[config.mk]
export PLATFORM = asap7
export DESIGN_NAME = sign_scan_ctrl
export DESIGN_NICKNAME = d
export VERILOG_FILES = /design/src/rtl/sign_scan_ctrl_pkg.sv /design/src/rtl/sign_scan_ctrl_classify.sv /design/src/rtl/sign_scan_ctrl.sv
export SDC_FILE = /design/constraint.sdc
export NUM_CORES = 1
export LEC_CHECK = 0
export BUFFER_PORTS_ARGS = -buffer_cell BUFx2_ASAP7_75t_R
export CORE_UTILIZATION = 55
export CORNER = BC
export CTS_CLUSTER_DIAMETER = 8
export DETAILED_ROUTE_END_ITERATION = 10
export PLACE_DENSITY = 0.75
export RECOVER_POWER = 100
export SYNTH_ARGS = -nofsm -noshare
export SYNTH_HDL_FRONTEND = slang
export SYNTH_SLANG_ARGS = --single-unit
[constraint.sdc]
# times in ps, capacitances in fF
create_clock -name clk -period 310 [get_ports clk]
set_input_delay 62 -clock clk [delete_from_list [all_inputs] [get_ports clk]]
set_output_delay 62 -clock clk [all_outputs]
set_load 0.5 [all_outputs]
[src/rtl/sign_scan_ctrl_pkg.sv]
// Shared definitions for the sign scan sequencer: state encoding and index-width helper.
package sign_scan_ctrl_pkg;

    typedef enum logic [1:0] {
        S_IDLE = 2'd0,
        S_SCAN = 2'd1,
        S_DONE = 2'd2
    } state_t;

    // Index width for a bank of the given depth; never narrower than one bit.
    function automatic int addr_width(input int depth);
        return (depth > 1) ? $clog2(depth) : 1;
    endfunction

endpackage

[src/rtl/sign_scan_ctrl_classify.sv]
// Combinational sign classification of one two's-complement word.
module word_classify #(
    parameter int N = 8
) (
    input  logic [N-1:0] word,
    output logic         is_neg,
    output logic         is_zero
);

    assign is_neg  = word[N-1];
    assign is_zero = (word == '0);

endmodule

[src/rtl/sign_scan_ctrl.sv]
// Owns a small word bank and, on start, walks it one entry per cycle counting
// negatives/zeros and locating the first negative entry.
module sign_scan_ctrl
    import sign_scan_ctrl_pkg::*;
#(
    parameter int N     = 8,
    parameter int DEPTH = 8,
    parameter int AW    = addr_width(DEPTH)
) (
    input  logic          clk,
    input  logic          reset,
    input  logic          wr_en,
    input  logic [AW-1:0] wr_addr,
    input  logic [N-1:0]  wr_data,
    input  logic          start,
    output logic          busy,
    output logic          done,
    output logic [AW:0]   neg_count,
    output logic [AW:0]   zero_count,
    output logic          found_neg,
    output logic [AW-1:0] first_neg_idx
);

    localparam logic [AW-1:0] LAST = AW'(DEPTH - 1);

    state_t        state;
    logic [N-1:0]  bank [DEPTH];
    logic [AW-1:0] idx;
    logic [AW:0]   run_neg;
    logic [AW:0]   run_zero;
    logic          run_found;
    logic [AW-1:0] run_idx;

    logic          is_neg;
    logic          is_zero;
    logic [AW:0]   neg_next;
    logic [AW:0]   zero_next;
    logic          found_next;
    logic [AW-1:0] first_next;

    word_classify #(.N(N)) u_classify (
        .word    (bank[idx]),
        .is_neg  (is_neg),
        .is_zero (is_zero)
    );

    // Running totals including the word under the index this cycle.
    assign neg_next   = run_neg + {{AW{1'b0}}, is_neg};
    assign zero_next  = run_zero + {{AW{1'b0}}, is_zero};
    assign found_next = run_found | is_neg;
    assign first_next = run_found ? run_idx : (is_neg ? idx : '0);

    // Writes only land while idle, so a scan always sees a frozen bank.
    always_ff @(posedge clk or posedge reset) begin
        if (reset) begin
            for (int i = 0; i < DEPTH; i++) bank[i] <= '0;
        end else if (state == S_IDLE && wr_en && int'(wr_addr) < DEPTH) begin
            bank[wr_addr] <= wr_data;
        end
    end

    always_ff @(posedge clk or posedge reset) begin
        if (reset) begin
            state         <= S_IDLE;
            idx           <= '0;
            run_neg       <= '0;
            run_zero      <= '0;
            run_found     <= 1'b0;
            run_idx       <= '0;
            busy          <= 1'b0;
            done          <= 1'b0;
            neg_count     <= '0;
            zero_count    <= '0;
            found_neg     <= 1'b0;
            first_neg_idx <= '0;
        end else begin
            case (state)
                S_IDLE: begin
                    done <= 1'b0;
                    if (start) begin
                        state     <= S_SCAN;
                        busy      <= 1'b1;
                        idx       <= '0;
                        run_neg   <= '0;
                        run_zero  <= '0;
                        run_found <= 1'b0;
                        run_idx   <= '0;
                    end
                end
                S_SCAN: begin
                    run_neg   <= neg_next;
                    run_zero  <= zero_next;
                    run_found <= found_next;
                    run_idx   <= first_next;
                    if (idx == LAST) begin
                        state         <= S_DONE;
                        done          <= 1'b1;
                        neg_count     <= neg_next;
                        zero_count    <= zero_next;
                        found_neg     <= found_next;
                        first_neg_idx <= first_next;
                    end else begin
                        idx <= idx + 1'b1;
                    end
                end
                S_DONE: begin
                    state <= S_IDLE;
                    done  <= 1'b0;
                    busy  <= 1'b0;
                end
                default: begin
                    state <= S_IDLE;
                    done  <= 1'b0;
                    busy  <= 1'b0;
                end
            endcase
        end
    end

endmodule

### Word level (Yosys, flattened, before mapping)

Index checks and enable logic that the tools add are counted.

| cells by class | value |
|---|---|
| $add $sub $neg | 3 |
| $lt $le $gt $ge | 3 |
| equality and inequality tests | 5 |
| muxes and demuxes | 24 |
| bitwise operators | 4 |
| reductions and logical operators | 10 |

Operator list:

| kind | number |
|---|---|
| 64-bit bitwise mux | 1 |
| 8-bit binary-select mux with 3-bit select | 1 |
| 8-bit demux with 3-bit select | 1 |
| 8-bit 2-to-1 mux | 3 |
| 4-bit case mux with 2 select lines | 2 |
| 3-bit 2-to-1 mux | 4 |
| 3-bit case mux with 2 select lines | 2 |
| 4-bit by 1-bit adder with 4-bit output | 2 |
| 4-bit >= comparator, second input constant | 2 |
| 8-bit zero test | 1 |
| 3-bit NOT with 4-bit output | 2 |
| 2-bit AND reduction | 4 |
| 2-bit != test, second input constant | 3 |
| 4-bit by 1-bit less-than comparator with 1-bit output, second input constant | 1 |
| 1-bit 2-to-1 mux | 4 |
| 2-bit 2-to-1 mux | 2 |
| 4-bit 2-to-1 mux | 1 |
| 1-bit case mux with 2 select lines | 2 |
| 2-bit case mux with 2 select lines | 1 |
| 3-bit by 1-bit adder with 3-bit output, second input constant | 1 |
| 3-bit == test, second input constant | 1 |
| 3-bit AND reduction | 1 |
| 2-bit by 1-bit == test with 1-bit output, second input constant | 1 |
| 1-bit logical AND | 2 |
| 4 further kinds | 4 |

| word-level totals | value |
|---|---|
| flip-flop bits (word level) | 95 |
| bits of input ports | 15 |
| output and inout bits | 14 |
| word-level logic and storage cells | 69 |

### Longest topological paths before layout

Gate-level depths: netlist of the first run.

| depth | value |
|---|---|
| depth after elaboration | 7 |
| mapped depth | 9 |
| gate-level depth less buffers | 7 |

### Modules after synthesis

Synthesis of the first run repeated with hierarchy kept, for this count alone.

| unflattened totals | value |
|---|---|
| cells, all modules | 497 |
| area total of the unflattened synthesis | 72.579 um^2 |

Modules (own cells, without submodules):

| module | times used | cells each | area each (um^2) | sequential area each (um^2) |
|---|---|---|---|---|
| sign_scan_ctrl | 1 | 493 | 72.215 | 36.013 |
| word_classify | 1 | 4 | 0.364 | 0.000 |

### Worst setup path after synthesis of the first run

OpenSTA, ideal clock, no wires.

| path | value |
|---|---|
| kind | register to register |
| start | reg idx[0] |
| end | reg zero_count[1] |
| library setup time | 14.7 ps |
| arrival time | 211.5 ps |
| data required time | 295.3 ps |
| slack | 83.9 ps |
| cell stages (with the launch flop) | 9 |
| buffers on the path | 1 |
| period minus slack after synthesis | 226.1 ps |
| cells stage by stage | DFFASRHQNx1 > BUFx6f > AND4x1 > AOI211x1 > OR4x1 > OR4x1 > AO21x2 > XOR2x2 > AO21x2 |

| between the ends | value |
|---|---|
| longest elaborated chain between the ends | 6 |
| elaborated cells on any way between the ends | 8 |
| classes of those cells | 1 x add/sub; 1 x eq/ne; 3 x mux; 1 x bitwise; 2 x reduce/logical |

Ends and longest elaborated chain:

| element | line | RTL |
|---|---|---|
| from (decl) | sign_scan_ctrl.sv:28 | `logic [AW-1:0] idx;` |
| from (signal assigned) | sign_scan_ctrl.sv:103 | `idx <= idx + 1'b1;` |
| 3-bit NOT with 4-bit output (implied by the code) | sign_scan_ctrl.sv:42 | `.word (bank[idx]),` |
| 8-bit binary-select mux with 3-bit select | sign_scan_ctrl.sv:42 |  |
| 8-bit 2-to-1 mux (implied by the code) (2 in a row) | sign_scan_ctrl.sv:42 |  |
| 8-bit zero test | sign_scan_ctrl_classify.sv:11 | `assign is_zero = (word == '0);` |
| 4-bit by 1-bit adder with 4-bit output | sign_scan_ctrl.sv:49 | `assign zero_next = run_zero + {{AW{1'b0}}, is_zero};` |
| to (signal assigned) | sign_scan_ctrl.sv:99 | `zero_count <= zero_next;` |
| to (decl) | sign_scan_ctrl.sv:19 | `output logic [AW:0] zero_count,` |

Several ways; a longest one is shown, not always the timed one. The select of a mux whose other input is x is not followed.
A chain may end at the register's enable or synchronous reset.

### Final worst setup path of the first run

| path | value |
|---|---|
| start | reg idx[0] |
| end | reg neg_count[2] |

| between the ends | value |
|---|---|
| longest elaborated chain between the ends | 5 |
| elaborated cells on any way between the ends | 7 |
| classes of those cells | 1 x add/sub; 1 x eq/ne; 3 x mux; 1 x bitwise; 1 x reduce/logical |

Ends and longest elaborated chain:

| element | line | RTL |
|---|---|---|
| 3-bit NOT with 4-bit output (implied by the code) | sign_scan_ctrl.sv:42 |  |
| 8-bit binary-select mux with 3-bit select | sign_scan_ctrl.sv:42 |  |
| 8-bit 2-to-1 mux (implied by the code) (2 in a row) | sign_scan_ctrl.sv:42 |  |
| 4-bit by 1-bit adder with 4-bit output | sign_scan_ctrl.sv:48 | `assign neg_next = run_neg + {{AW{1'b0}}, is_neg};` |
| to (signal assigned) | sign_scan_ctrl.sv:98 | `neg_count <= neg_next;` |
| to (decl) | sign_scan_ctrl.sv:18 | `output logic [AW:0] neg_count,` |

Several ways; a longest one is shown, not always the timed one. The select of a mux whose other input is x is not followed.

==> results of run 1 <==
## sequential cells by signal, summed over array words and instances (netlist names)
signal	flops
zero_count	4
bank	64
run_zero	4
busy	1
state	2
found_neg	1
run_idx	3
first_neg_idx	3
idx	3
run_found	1
done	1
neg_count	4
run_neg	4
## worst register-to-register path: cells and delay by family (launching register included)
family	cells	stage delay, ps
flops	1	77
buf+inv	1	20
xor+xnor	1	29
compound gates	4	103
simple gates	1	30
## worst paths after layout
| kind | start | to | slack (ps) | cells after the start |
|---|---|---|---|---|
| max | idx[0]$_DFFE_PP0P_ | neg_count[2]$_DFFE_PP0P_ | 39 | 7 |
| min in group asynchronous | reset | first_neg_idx[0]$_DFFE_PP0P_ | 89 | 3 |
| min reg2reg | run_neg[3]$_DFFE_PP0P_ | run_neg[3]$_DFFE_PP0P_ | 38 | 1 |
| max in group asynchronous | reset | bank[52]$_DFFE_PP0P_ | 159 | 3 |
| min | wr_data[7] | bank[55]$_DFFE_PP0P_ | 35 | 2 |
| max reg2reg | idx[0]$_DFFE_PP0P_ | neg_count[2]$_DFFE_PP0P_ | 39 | 7 |
## stage by stage
stage / hold WS [ps] / util, % / cell area (um^2) / setup WS, ps
final: 35.1 / 63.6 / 75.7 / 38.7
after global routing: 32.8 / 63.6 / 75.7 / 30.0
after CTS: 34.3 / 63.7 / 75.8 / 38.9
after detailed placement: 38.1 / 62.1 / 73.9 / 42.0
after global placement: 37.7 / 62.1 / 73.9 / 45.8
after floorplan: 36.9 / - / 71.3 / 74.2
## cells in the final DEF, fill, tap and decap left out, types with 2 or more instances in the layout
cell type / Yosys / routed
AND2x2: 10 / 10
AND3x1: 7 / 7
AND4x1: 9 / 9
AND5x1: 4 / 4
AO21x1: 17 / 18
AO32x1: 3 / 3
AOI211x1: 4 / 4
AOI21x1: 11 / 11
BUFx12: 0 / 3
BUFx2: 25 / 31
BUFx3: 2 / 2
BUFx4: 0 / 9
DFFASRHQNx1: 95 / 95
INVx1: 35 / 34
INVx4: 1 / 2
NAND2x1: 76 / 76
NOR2x1: 6 / 6
OA211x2: 7 / 7
OA21x2: 72 / 72
OAI21x1: 13 / 13
OR2x2: 3 / 3
OR3x1: 17 / 17
OR4x1: 5 / 5
TIEHIx1: 1 / 95
XNOR2x2: 4 / 4
XOR2x2: 2 / 2
## cells in the mapped netlist
cell type / n / area share [%]
BUFx4f: 1 / 0.17
AOI21x1: 11 / 1.9
XOR2x2: 2 / 0.48
AND4x1: 9 / 1.4
NAND2x1: 76 / 9.9
AO21x1: 17 / 2.2
DFFASRHQNx1: 95 / 54
BUFx2: 25 / 2.7
NOR3x1: 1 / 0.24
XNOR2x2: 4 / 0.95
INVx1: 35 / 2.3
AND2x2: 10 / 1.3
OR4x1: 5 / 0.76
AO32x1: 3 / 0.52
OAI22x1: 1 / 0.22
AND5x1: 4 / 0.69
BUFx6f: 1 / 0.22
AND3x1: 7 / 0.91
TIEHIx1: 1 / 0.065
AO21x2: 2 / 0.30
BUFx3: 2 / 0.26
NOR2x1: 6 / 0.78
INVx4: 1 / 0.13
OA211x2: 7 / 1.2
OAI21x1: 13 / 2.3
OR3x1: 17 / 2.2
OA21x2: 72 / 11
AOI211x1: 4 / 1.0
OR2x2: 3 / 0.39
## layer usage
layer / vias to the layer above / track usage, % / wire length [um]
M1: 1576 / - / -
M2: 2406 / 21.7 / 437
M3: 240 / 17.3 / 589
M4: 21 / 2.26 / 115
M5: 0 / 2.24 / 20
M6: 0 / 0 / 0
M7: - / 0 / 0
## cell families after synthesis
kind of cell              after synthesis  share of synthesized area (%)
buffers and inverters                  65                           5.77
and+or+nand+nor                       138                           18.5
xor gates and xnor gates                6                           1.43
AOI/OAI and AO/OA                     130                           20.6
other                                   1                         0.0651
DFF                                    95                           53.6
## power breakdown
part | total (mW) | internal, mW | switching [mW]
sequential | 0.977 | 0.786 | 0.191
clock | 0.300 | 0.145 | 0.155
combinational | 0.834 | 0.454 | 0.379
total | 2.11 | 1.39 | 0.725
## layout make-up
cell class | instances | area share (%)
clock inverter | 3 | 0.347
inverter | 36 | 2.16
tap | 80 | 3.08
timing repair buffer | 32 | 3.12
sequential | 95 | 47.6
tie | 95 | 5.49
multi-input combinational | 274 | 36.0
clock buffer | 13 | 2.23
==> impl_metrics.ini, run 1 <==
[status]
status = finished, final reports clean

[routing]
wl_per_cell_um = 1.85
wirelength_um = 1160
drc_errors = 0
viasPerCell = 6.76
drtAntennaViolNets = 0
drt_iter0_drc = 129
via_count = 4243
dr.pass1.iters = 4

[worst_setup_path]
critical_path.top_delay_family = compound AO/OA/AOI/OAI gates
crit_fanout = 12
critPathSlowestCell = DFFASRHQNx1
start_kind = flip-flop
crit_chain = INVx4 > OA211x2 > OA21x2 > AOI21x1 > OR3x1 > XOR2x2 > AO21x1
required_ps = 345
slowest_delay_ps = 77
cp-end-kind = flip-flop
path_class = flip-flop to flip-flop
path_buf_inv = 1
worst-endpoint-arrival_ps = 307

[final_layout]
drive_gt1_share_pct = 27.2
multi_input_area_um2 = 27.3
regArea_um2 = 36.0
instances_no_fill = 628
n_antenna_cell = 0
final_nets = 558
areaGrowthSynthToFinish_pct = 12.6
fillers = 635

[timing]
slew_headroom_pct = 3.58
hold_viol = 0
fin_skew_ps = 3.14
grt_setup_unrepaired = false
finalSetupViolations = 0
fmax_mhz = 3690
fin_crit_ps = 271
tns_ps = 0
report.final.slew_viol_count = 0
fin_crit_sh_pct = 87.5
tightest_slew_ps = 309

[logic_synthesis]
yosys_warnings = 1
syn_area_per_cell_um2 = 0.155
yosys.cell_types.count = 29
synthCells = 435
synth_area_um2 = 67.2
synth-seq-area-share_pct = 53.6
synth_seq_cells = 95

[floorplanning]
fp-row-count = 40
die_area_um2 = 170
core_um2 = 119
die_w_um = 13.1
initial_core_util_pct = 56.5
die_h_um = 13.1
io_pins = 29

[power]
p_leak_nw = 35.4
power_mw = 2.11
peakVddDrop_mv = 12.6
power.density_nw_per_um2 = 27900

[min_path]
hold_path.class = primary input to flip-flop

[clock_tree]
cts_resized = 0
clk_pin_slew_ps = 21
hold_buffers = 0
cts_made_buffers = 9
insertion_delay_ps = 49
cts_tree = done
cts_root_buf = BUFx4
cts_sinks = 95
h-tree-depth = 3
postCtsSetupBuffers = 0
clk_path_buf_depth = 2

[global_routing]
first_global_vias = 3765
grt_pass1_wl_um = 1890
grt_max_degree = 96
track_usage_pct = 8.81
overflow = 0

[placement]
dpl.hpwl_um = 805
gp_congestion = 0.548
placed_cells = 612
port_buffers = 28

[run]
maxCapViolations = 0
Note: power is estimated with default switching activity, not from simulation.
==> run 2, diff against run 1 <==
--- a/config.mk
+++ b/config.mk
@@ -6,11 +6,12 @@
 export NUM_CORES = 1
 export LEC_CHECK = 0
 export BUFFER_PORTS_ARGS = -buffer_cell BUFx2_ASAP7_75t_R
-export CORE_UTILIZATION = 55
+export CORE_MARGIN = 0.75
+export CORE_UTILIZATION = 50
 export CORNER = BC
 export CTS_CLUSTER_DIAMETER = 8
 export DETAILED_ROUTE_END_ITERATION = 10
-export PLACE_DENSITY = 0.75
+export PLACE_DENSITY = 0.69
 export RECOVER_POWER = 100
 export SYNTH_ARGS = -nofsm -noshare
 export SYNTH_HDL_FRONTEND = slang
==> impl_metrics.ini, run 2 (synthesis gave the netlist of run 1 again) <==
[status]
status = finished, final reports clean

[global_routing]
grt_pass1_wl_um = 1920
first_global_vias = 3843
grt_max_degree = 38
overflow = 0
track_usage_pct = 9.11

[timing]
hold_viol = 0
tightest_slew_ps = 215
worst_hold_slack_ps = 36.2
slew_headroom_pct = 32.7
tns_ps = 0
fin_crit_ps = 272
finalSetupViolations = 0
report.final.slew_viol_count = 0
grt_setup_unrepaired = false
fin_crit_sh_pct = 87.7
fin_skew_ps = 2.94
fmax_mhz = 3680

[worst_setup_path]
required_ps = 345
critPathSlowestCell = DFFASRHQNx1
path_buf_inv = 1
slowest_delay_ps = 71
start_kind = flip-flop
cp-end-kind = flip-flop
critical_path.top_delay_family = compound AO/OA/AOI/OAI gates
crit_chain = BUFx2 > NAND2x1 > OA211x2 > OR4x1 > AO21x1 > AO21x1 > XOR2x2 > AO21x2
rrSetupSlack_ps = 38
cp_common_cell = AO21x1
crit_fanout = 9
worst-endpoint-arrival_ps = 307
path_class = flip-flop to flip-flop

[placement]
postPlaceCellArea_um2 = 74.1
gp_congestion = 0.556
port_buffers = 28
dpl.hpwl_um = 828

[floorplanning]
core_um2 = 131
die_h_um = 13.1
die_area_um2 = 171
die_w_um = 13.1
io_pins = 29
fp-row-count = 42
initial_core_util_pct = 51.3

[power]
power.density_nw_per_um2 = 27400
power_mw = 2.07
peakVddDrop_mv = 6.58
p_leak_nw = 35.0

[routing]
m3_length_um = 580
via_count = 4195
drc_errors = 0
dr.pass1.iters = 3
drt_iter0_drc = 85
wl_per_cell_um = 1.85
m2Wirelength_um = 468
viasPerCell = 6.64
drtAntennaViolNets = 0
wl_m4_um = 97
wirelength_um = 1170

[clock_tree]
insertion_delay_ps = 49
cts_made_buffers = 9
h-tree-depth = 3
cts_resized = 0
cts_sinks = 95
clk_path_buf_depth = 2
cts_root_buf = BUFx4
postCtsSetupBuffers = 0
cts_tree = done
clk_pin_slew_ps = 19
hold_buffers = 0

[final_layout]
areaGrowthSynthToFinish_pct = 12.5
drive_gt1_share_pct = 27.0
final_nets = 559
n_antenna_cell = 0
design_area_um2 = 75.6
top_register = bank
finish.utilization_pct = 57.7
final_cell_mix = 95 x DFFASRHQNx1, 95 x TIEHIx1, 76 x NAND2x1, 72 x OA21x2
multi_input_area_um2 = 27.3
fillers = 707
regArea_um2 = 36.0
largest_reg_flops = 64

[run]
maxCapViolations = 0

[min_path]
hold_path.class = primary input to flip-flop
[run 2: metal layers]
metal / track usage, % / vias up / share of wire, %
M7: 0 / - / 0
M6: 0 / 0 / 0
M5: 3.19 / 0 / 2.2
M4: 2.45 / 22 / 8.3
M3: 17.5 / 176 / 49
M2: 21.8 / 2420 / 40
M1: - / 1577 / -
[run 2: final cells by class]
cell class / count / area share (%)
Sequential cell: 95 / 47.6
Multi-Input combinational cell: 274 / 36.1
Tie cell: 95 / 5.50
Tap cell: 84 / 3.24
Timing Repair Buffer: 33 / 3.20
Clock buffer: 15 / 2.20
Inverter: 36 / 2.14
[run 2: path summary, 6_finish.rpt]
check	cells past startpoint	endpoint	start
max in group asynchronous	3	bank[44]$_DFFE_PP0P_	reset
worst max-delay path	8	zero_count[1]$_DFFE_PP0P_	idx[0]$_DFFE_PP0P_
min in group asynchronous	2	first_neg_idx[0]$_DFFE_PP0P_	reset
worst min-delay path	2	bank[15]$_DFFE_PP0P_	wr_data[7]
worst min register to register	1	run_neg[3]$_DFFE_PP0P_	run_neg[3]$_DFFE_PP0P_
worst max register to register	8	zero_count[1]$_DFFE_PP0P_	idx[0]$_DFFE_PP0P_
[run 2: stage by stage]
step                instances  setup WS, ps
floorplan                 529          74.2
global placement          617          52.0
detailed placement        617          49.5
CTS                       632          45.6
global route              632          31.8
finish                    632          38.3
[run 2: report_power, final]
part           switching (mW)  internal, mW
registers               0.190         0.785
clock network           0.143         0.125
logic                   0.374         0.453
==> run 3, diff against run 2 <==
--- a/config.mk
+++ b/config.mk
@@ -9,9 +9,10 @@
 export CORE_MARGIN = 0.75
 export CORE_UTILIZATION = 50
 export CORNER = BC
+export CTS_BUF_LIST = BUFx16f_ASAP7_75t_R
 export CTS_CLUSTER_DIAMETER = 8
 export DETAILED_ROUTE_END_ITERATION = 10
-export PLACE_DENSITY = 0.69
+export PLACE_DENSITY = 0.77
 export RECOVER_POWER = 100
 export SYNTH_ARGS = -nofsm -noshare
 export SYNTH_HDL_FRONTEND = slang
==> impl_metrics.ini, run 3 (synthesis gave the netlist of run 1 again) <==
[status]
status = finished with violations
violations = max-slew violations

[routing]
wirelength_um = 1140
m3_length_um = 570
drt_iter0_drc = 139
drtAntennaViolNets = 0
dr.pass1.iters = 5
drc_errors = 0
m2Wirelength_um = 452
wl_m4_um = 101
wl_per_cell_um = 1.81
viasPerCell = 6.70
via_count = 4239

[worst_setup_path]
r2r_end = zero_count[1]$_DFFE_PP0P_
path_class = flip-flop to flip-flop
reg2regPathDepth = 7
r2r-start = idx[0]$_DFFE_PP0P_
crit_fanout = 12
cp-end-kind = flip-flop
worst-endpoint-arrival_ps = 291
start_kind = flip-flop
rrSetupSlack_ps = 42
required_ps = 333

[clock_tree]
cts_made_buffers = 9
cts_tree = done
cts_sinks = 95
h-tree-depth = 3
clk_path_buf_depth = 2
postCtsSetupBuffers = 0
hold_buffers = 0
insertion_delay_ps = 38
clk_pin_slew_ps = 10
cts_resized = 0
cts_root_buf = BUFx16f

[floorplanning]
die_w_um = 13.1
io_pins = 29
core_um2 = 131
initial_core_util_pct = 51.3
die_h_um = 13.1
die_area_um2 = 171
fp-row-count = 42

[final_layout]
final_nets = 559
final_cell_mix = 95 x DFFASRHQNx1, 95 x TIEHIx1, 76 x NAND2x1, 72 x OA21x2, 34 x INVx1
drive_gt1_share_pct = 27.3
design_area_um2 = 77.3
areaGrowthSynthToFinish_pct = 15.1
largest_reg_flops = 64
top_register = bank
n_antenna_cell = 0

[placement]
dpl.hpwl_um = 790
port_buffers = 28
gp_congestion = 0.564
postPlaceCellArea_um2 = 74.1

[timing]
grt_setup_unrepaired = false
slew_headroom_pct = -10.7
fin_skew_ps = 3.02
fin_crit_sh_pct = 86.4
worst_hold_slack_ps = 38.6
tightest_slew_ps = 354
fin_crit_ps = 268
report.final.slew_viol_count = 66
tns_ps = 0
finalSetupViolations = 0
hold_viol = 0
fmax_mhz = 3730

[power]
p_leak_nw = 37.1
peakVddDrop_mv = 8.42
power_mw = 2.28
power.density_nw_per_um2 = 29500

[global_routing]
grt_max_degree = 96
overflow = 0
grt_pass1_wl_um = 1870
track_usage_pct = 8.75
first_global_vias = 3831

[min_path]
worstHoldStart = run_neg[3]$_DFFE_PP0P_
min_path_cells = 1
hold_end = run_neg[3]$_DFFE_PP0P_
hold_path.class = flip-flop to flip-flop

[run]
maxCapViolations = 0
==> run 3: changes by cell type in the layout (fill, tap and decap cells not counted), sizes merged <==
cell,delta
INV,+7
BUF,-6
==> run 3: area by class of cell <==
cell class	instances	area, um^2
tie	95	4.16
fill	672	53.7
inverter	36	1.63
sequential	95	36.0
clock inverter	7	0.510
clock buffer	9	2.89
tap	84	2.45
multi-input combinational	274	27.3
timing repair buffer	33	2.43
==> run 3: critical path, cell delays in order (launching register included) <==
cell,delay (ps)
DFFASRHQNx1,74
INVx4,18
OA211x2,32
AO21x1,19
OR4x1,37
AO21x1,28
XOR2x2,28
AO21x2,15
==> run 3: layer usage <==
layer	track usage [%]	part of all wire [%]
M5	2.79	1.7
M2	21.9	40
M4	1.57	8.8
M6	0	0
M7	0	0
M3	16.9	50
==> run 3: worst max-delay path by stage <==
stage	from	depth (start not counted)	endpoint	slack [ps]
after detailed placement	idx[0]$_DFFE_PP0P_	7	zero_count[1]$_DFFE_PP0P_	48
final	idx[0]$_DFFE_PP0P_	7	zero_count[1]$_DFFE_PP0P_	42
after CTS	idx[0]$_DFFE_PP0P_	7	zero_count[1]$_DFFE_PP0P_	45
after floorplan	reset	1	bank[0]$_DFFE_PP0P_	74
after global placement	idx[0]$_DFFE_PP0P_	6	neg_count[1]$_DFFE_PP0P_	51
after global routing	idx[0]$_DFFE_PP0P_	6	first_neg_idx[2]$_DFFE_PP0P_	34
==> run 3: power breakdown <==
| group | switching, mW | total [mW] | internal, mW |
|---|---|---|---|
| combinational | 0.374 | 0.831 | 0.457 |
| sequential | 0.193 | 0.986 | 0.793 |
| clock | 0.191 | 0.465 | 0.274 |
==> run 3: per-stage QoR <==
| step | utilization (%) | setup slack, ps | cells |
|---|---|---|---|
| 3_5_place_dp | 56.5 | 47.7 | 617 |
| 5_1_grt | 59.0 | 33.7 | 633 |
| 2_1_floorplan | - | 74.2 | 529 |
| 6_report | 59.0 | 42.1 | 633 |
| 3_3_place_gp | 56.5 | 51.2 | 617 |
| 4_1_cts | 59.1 | 45.5 | 633 |
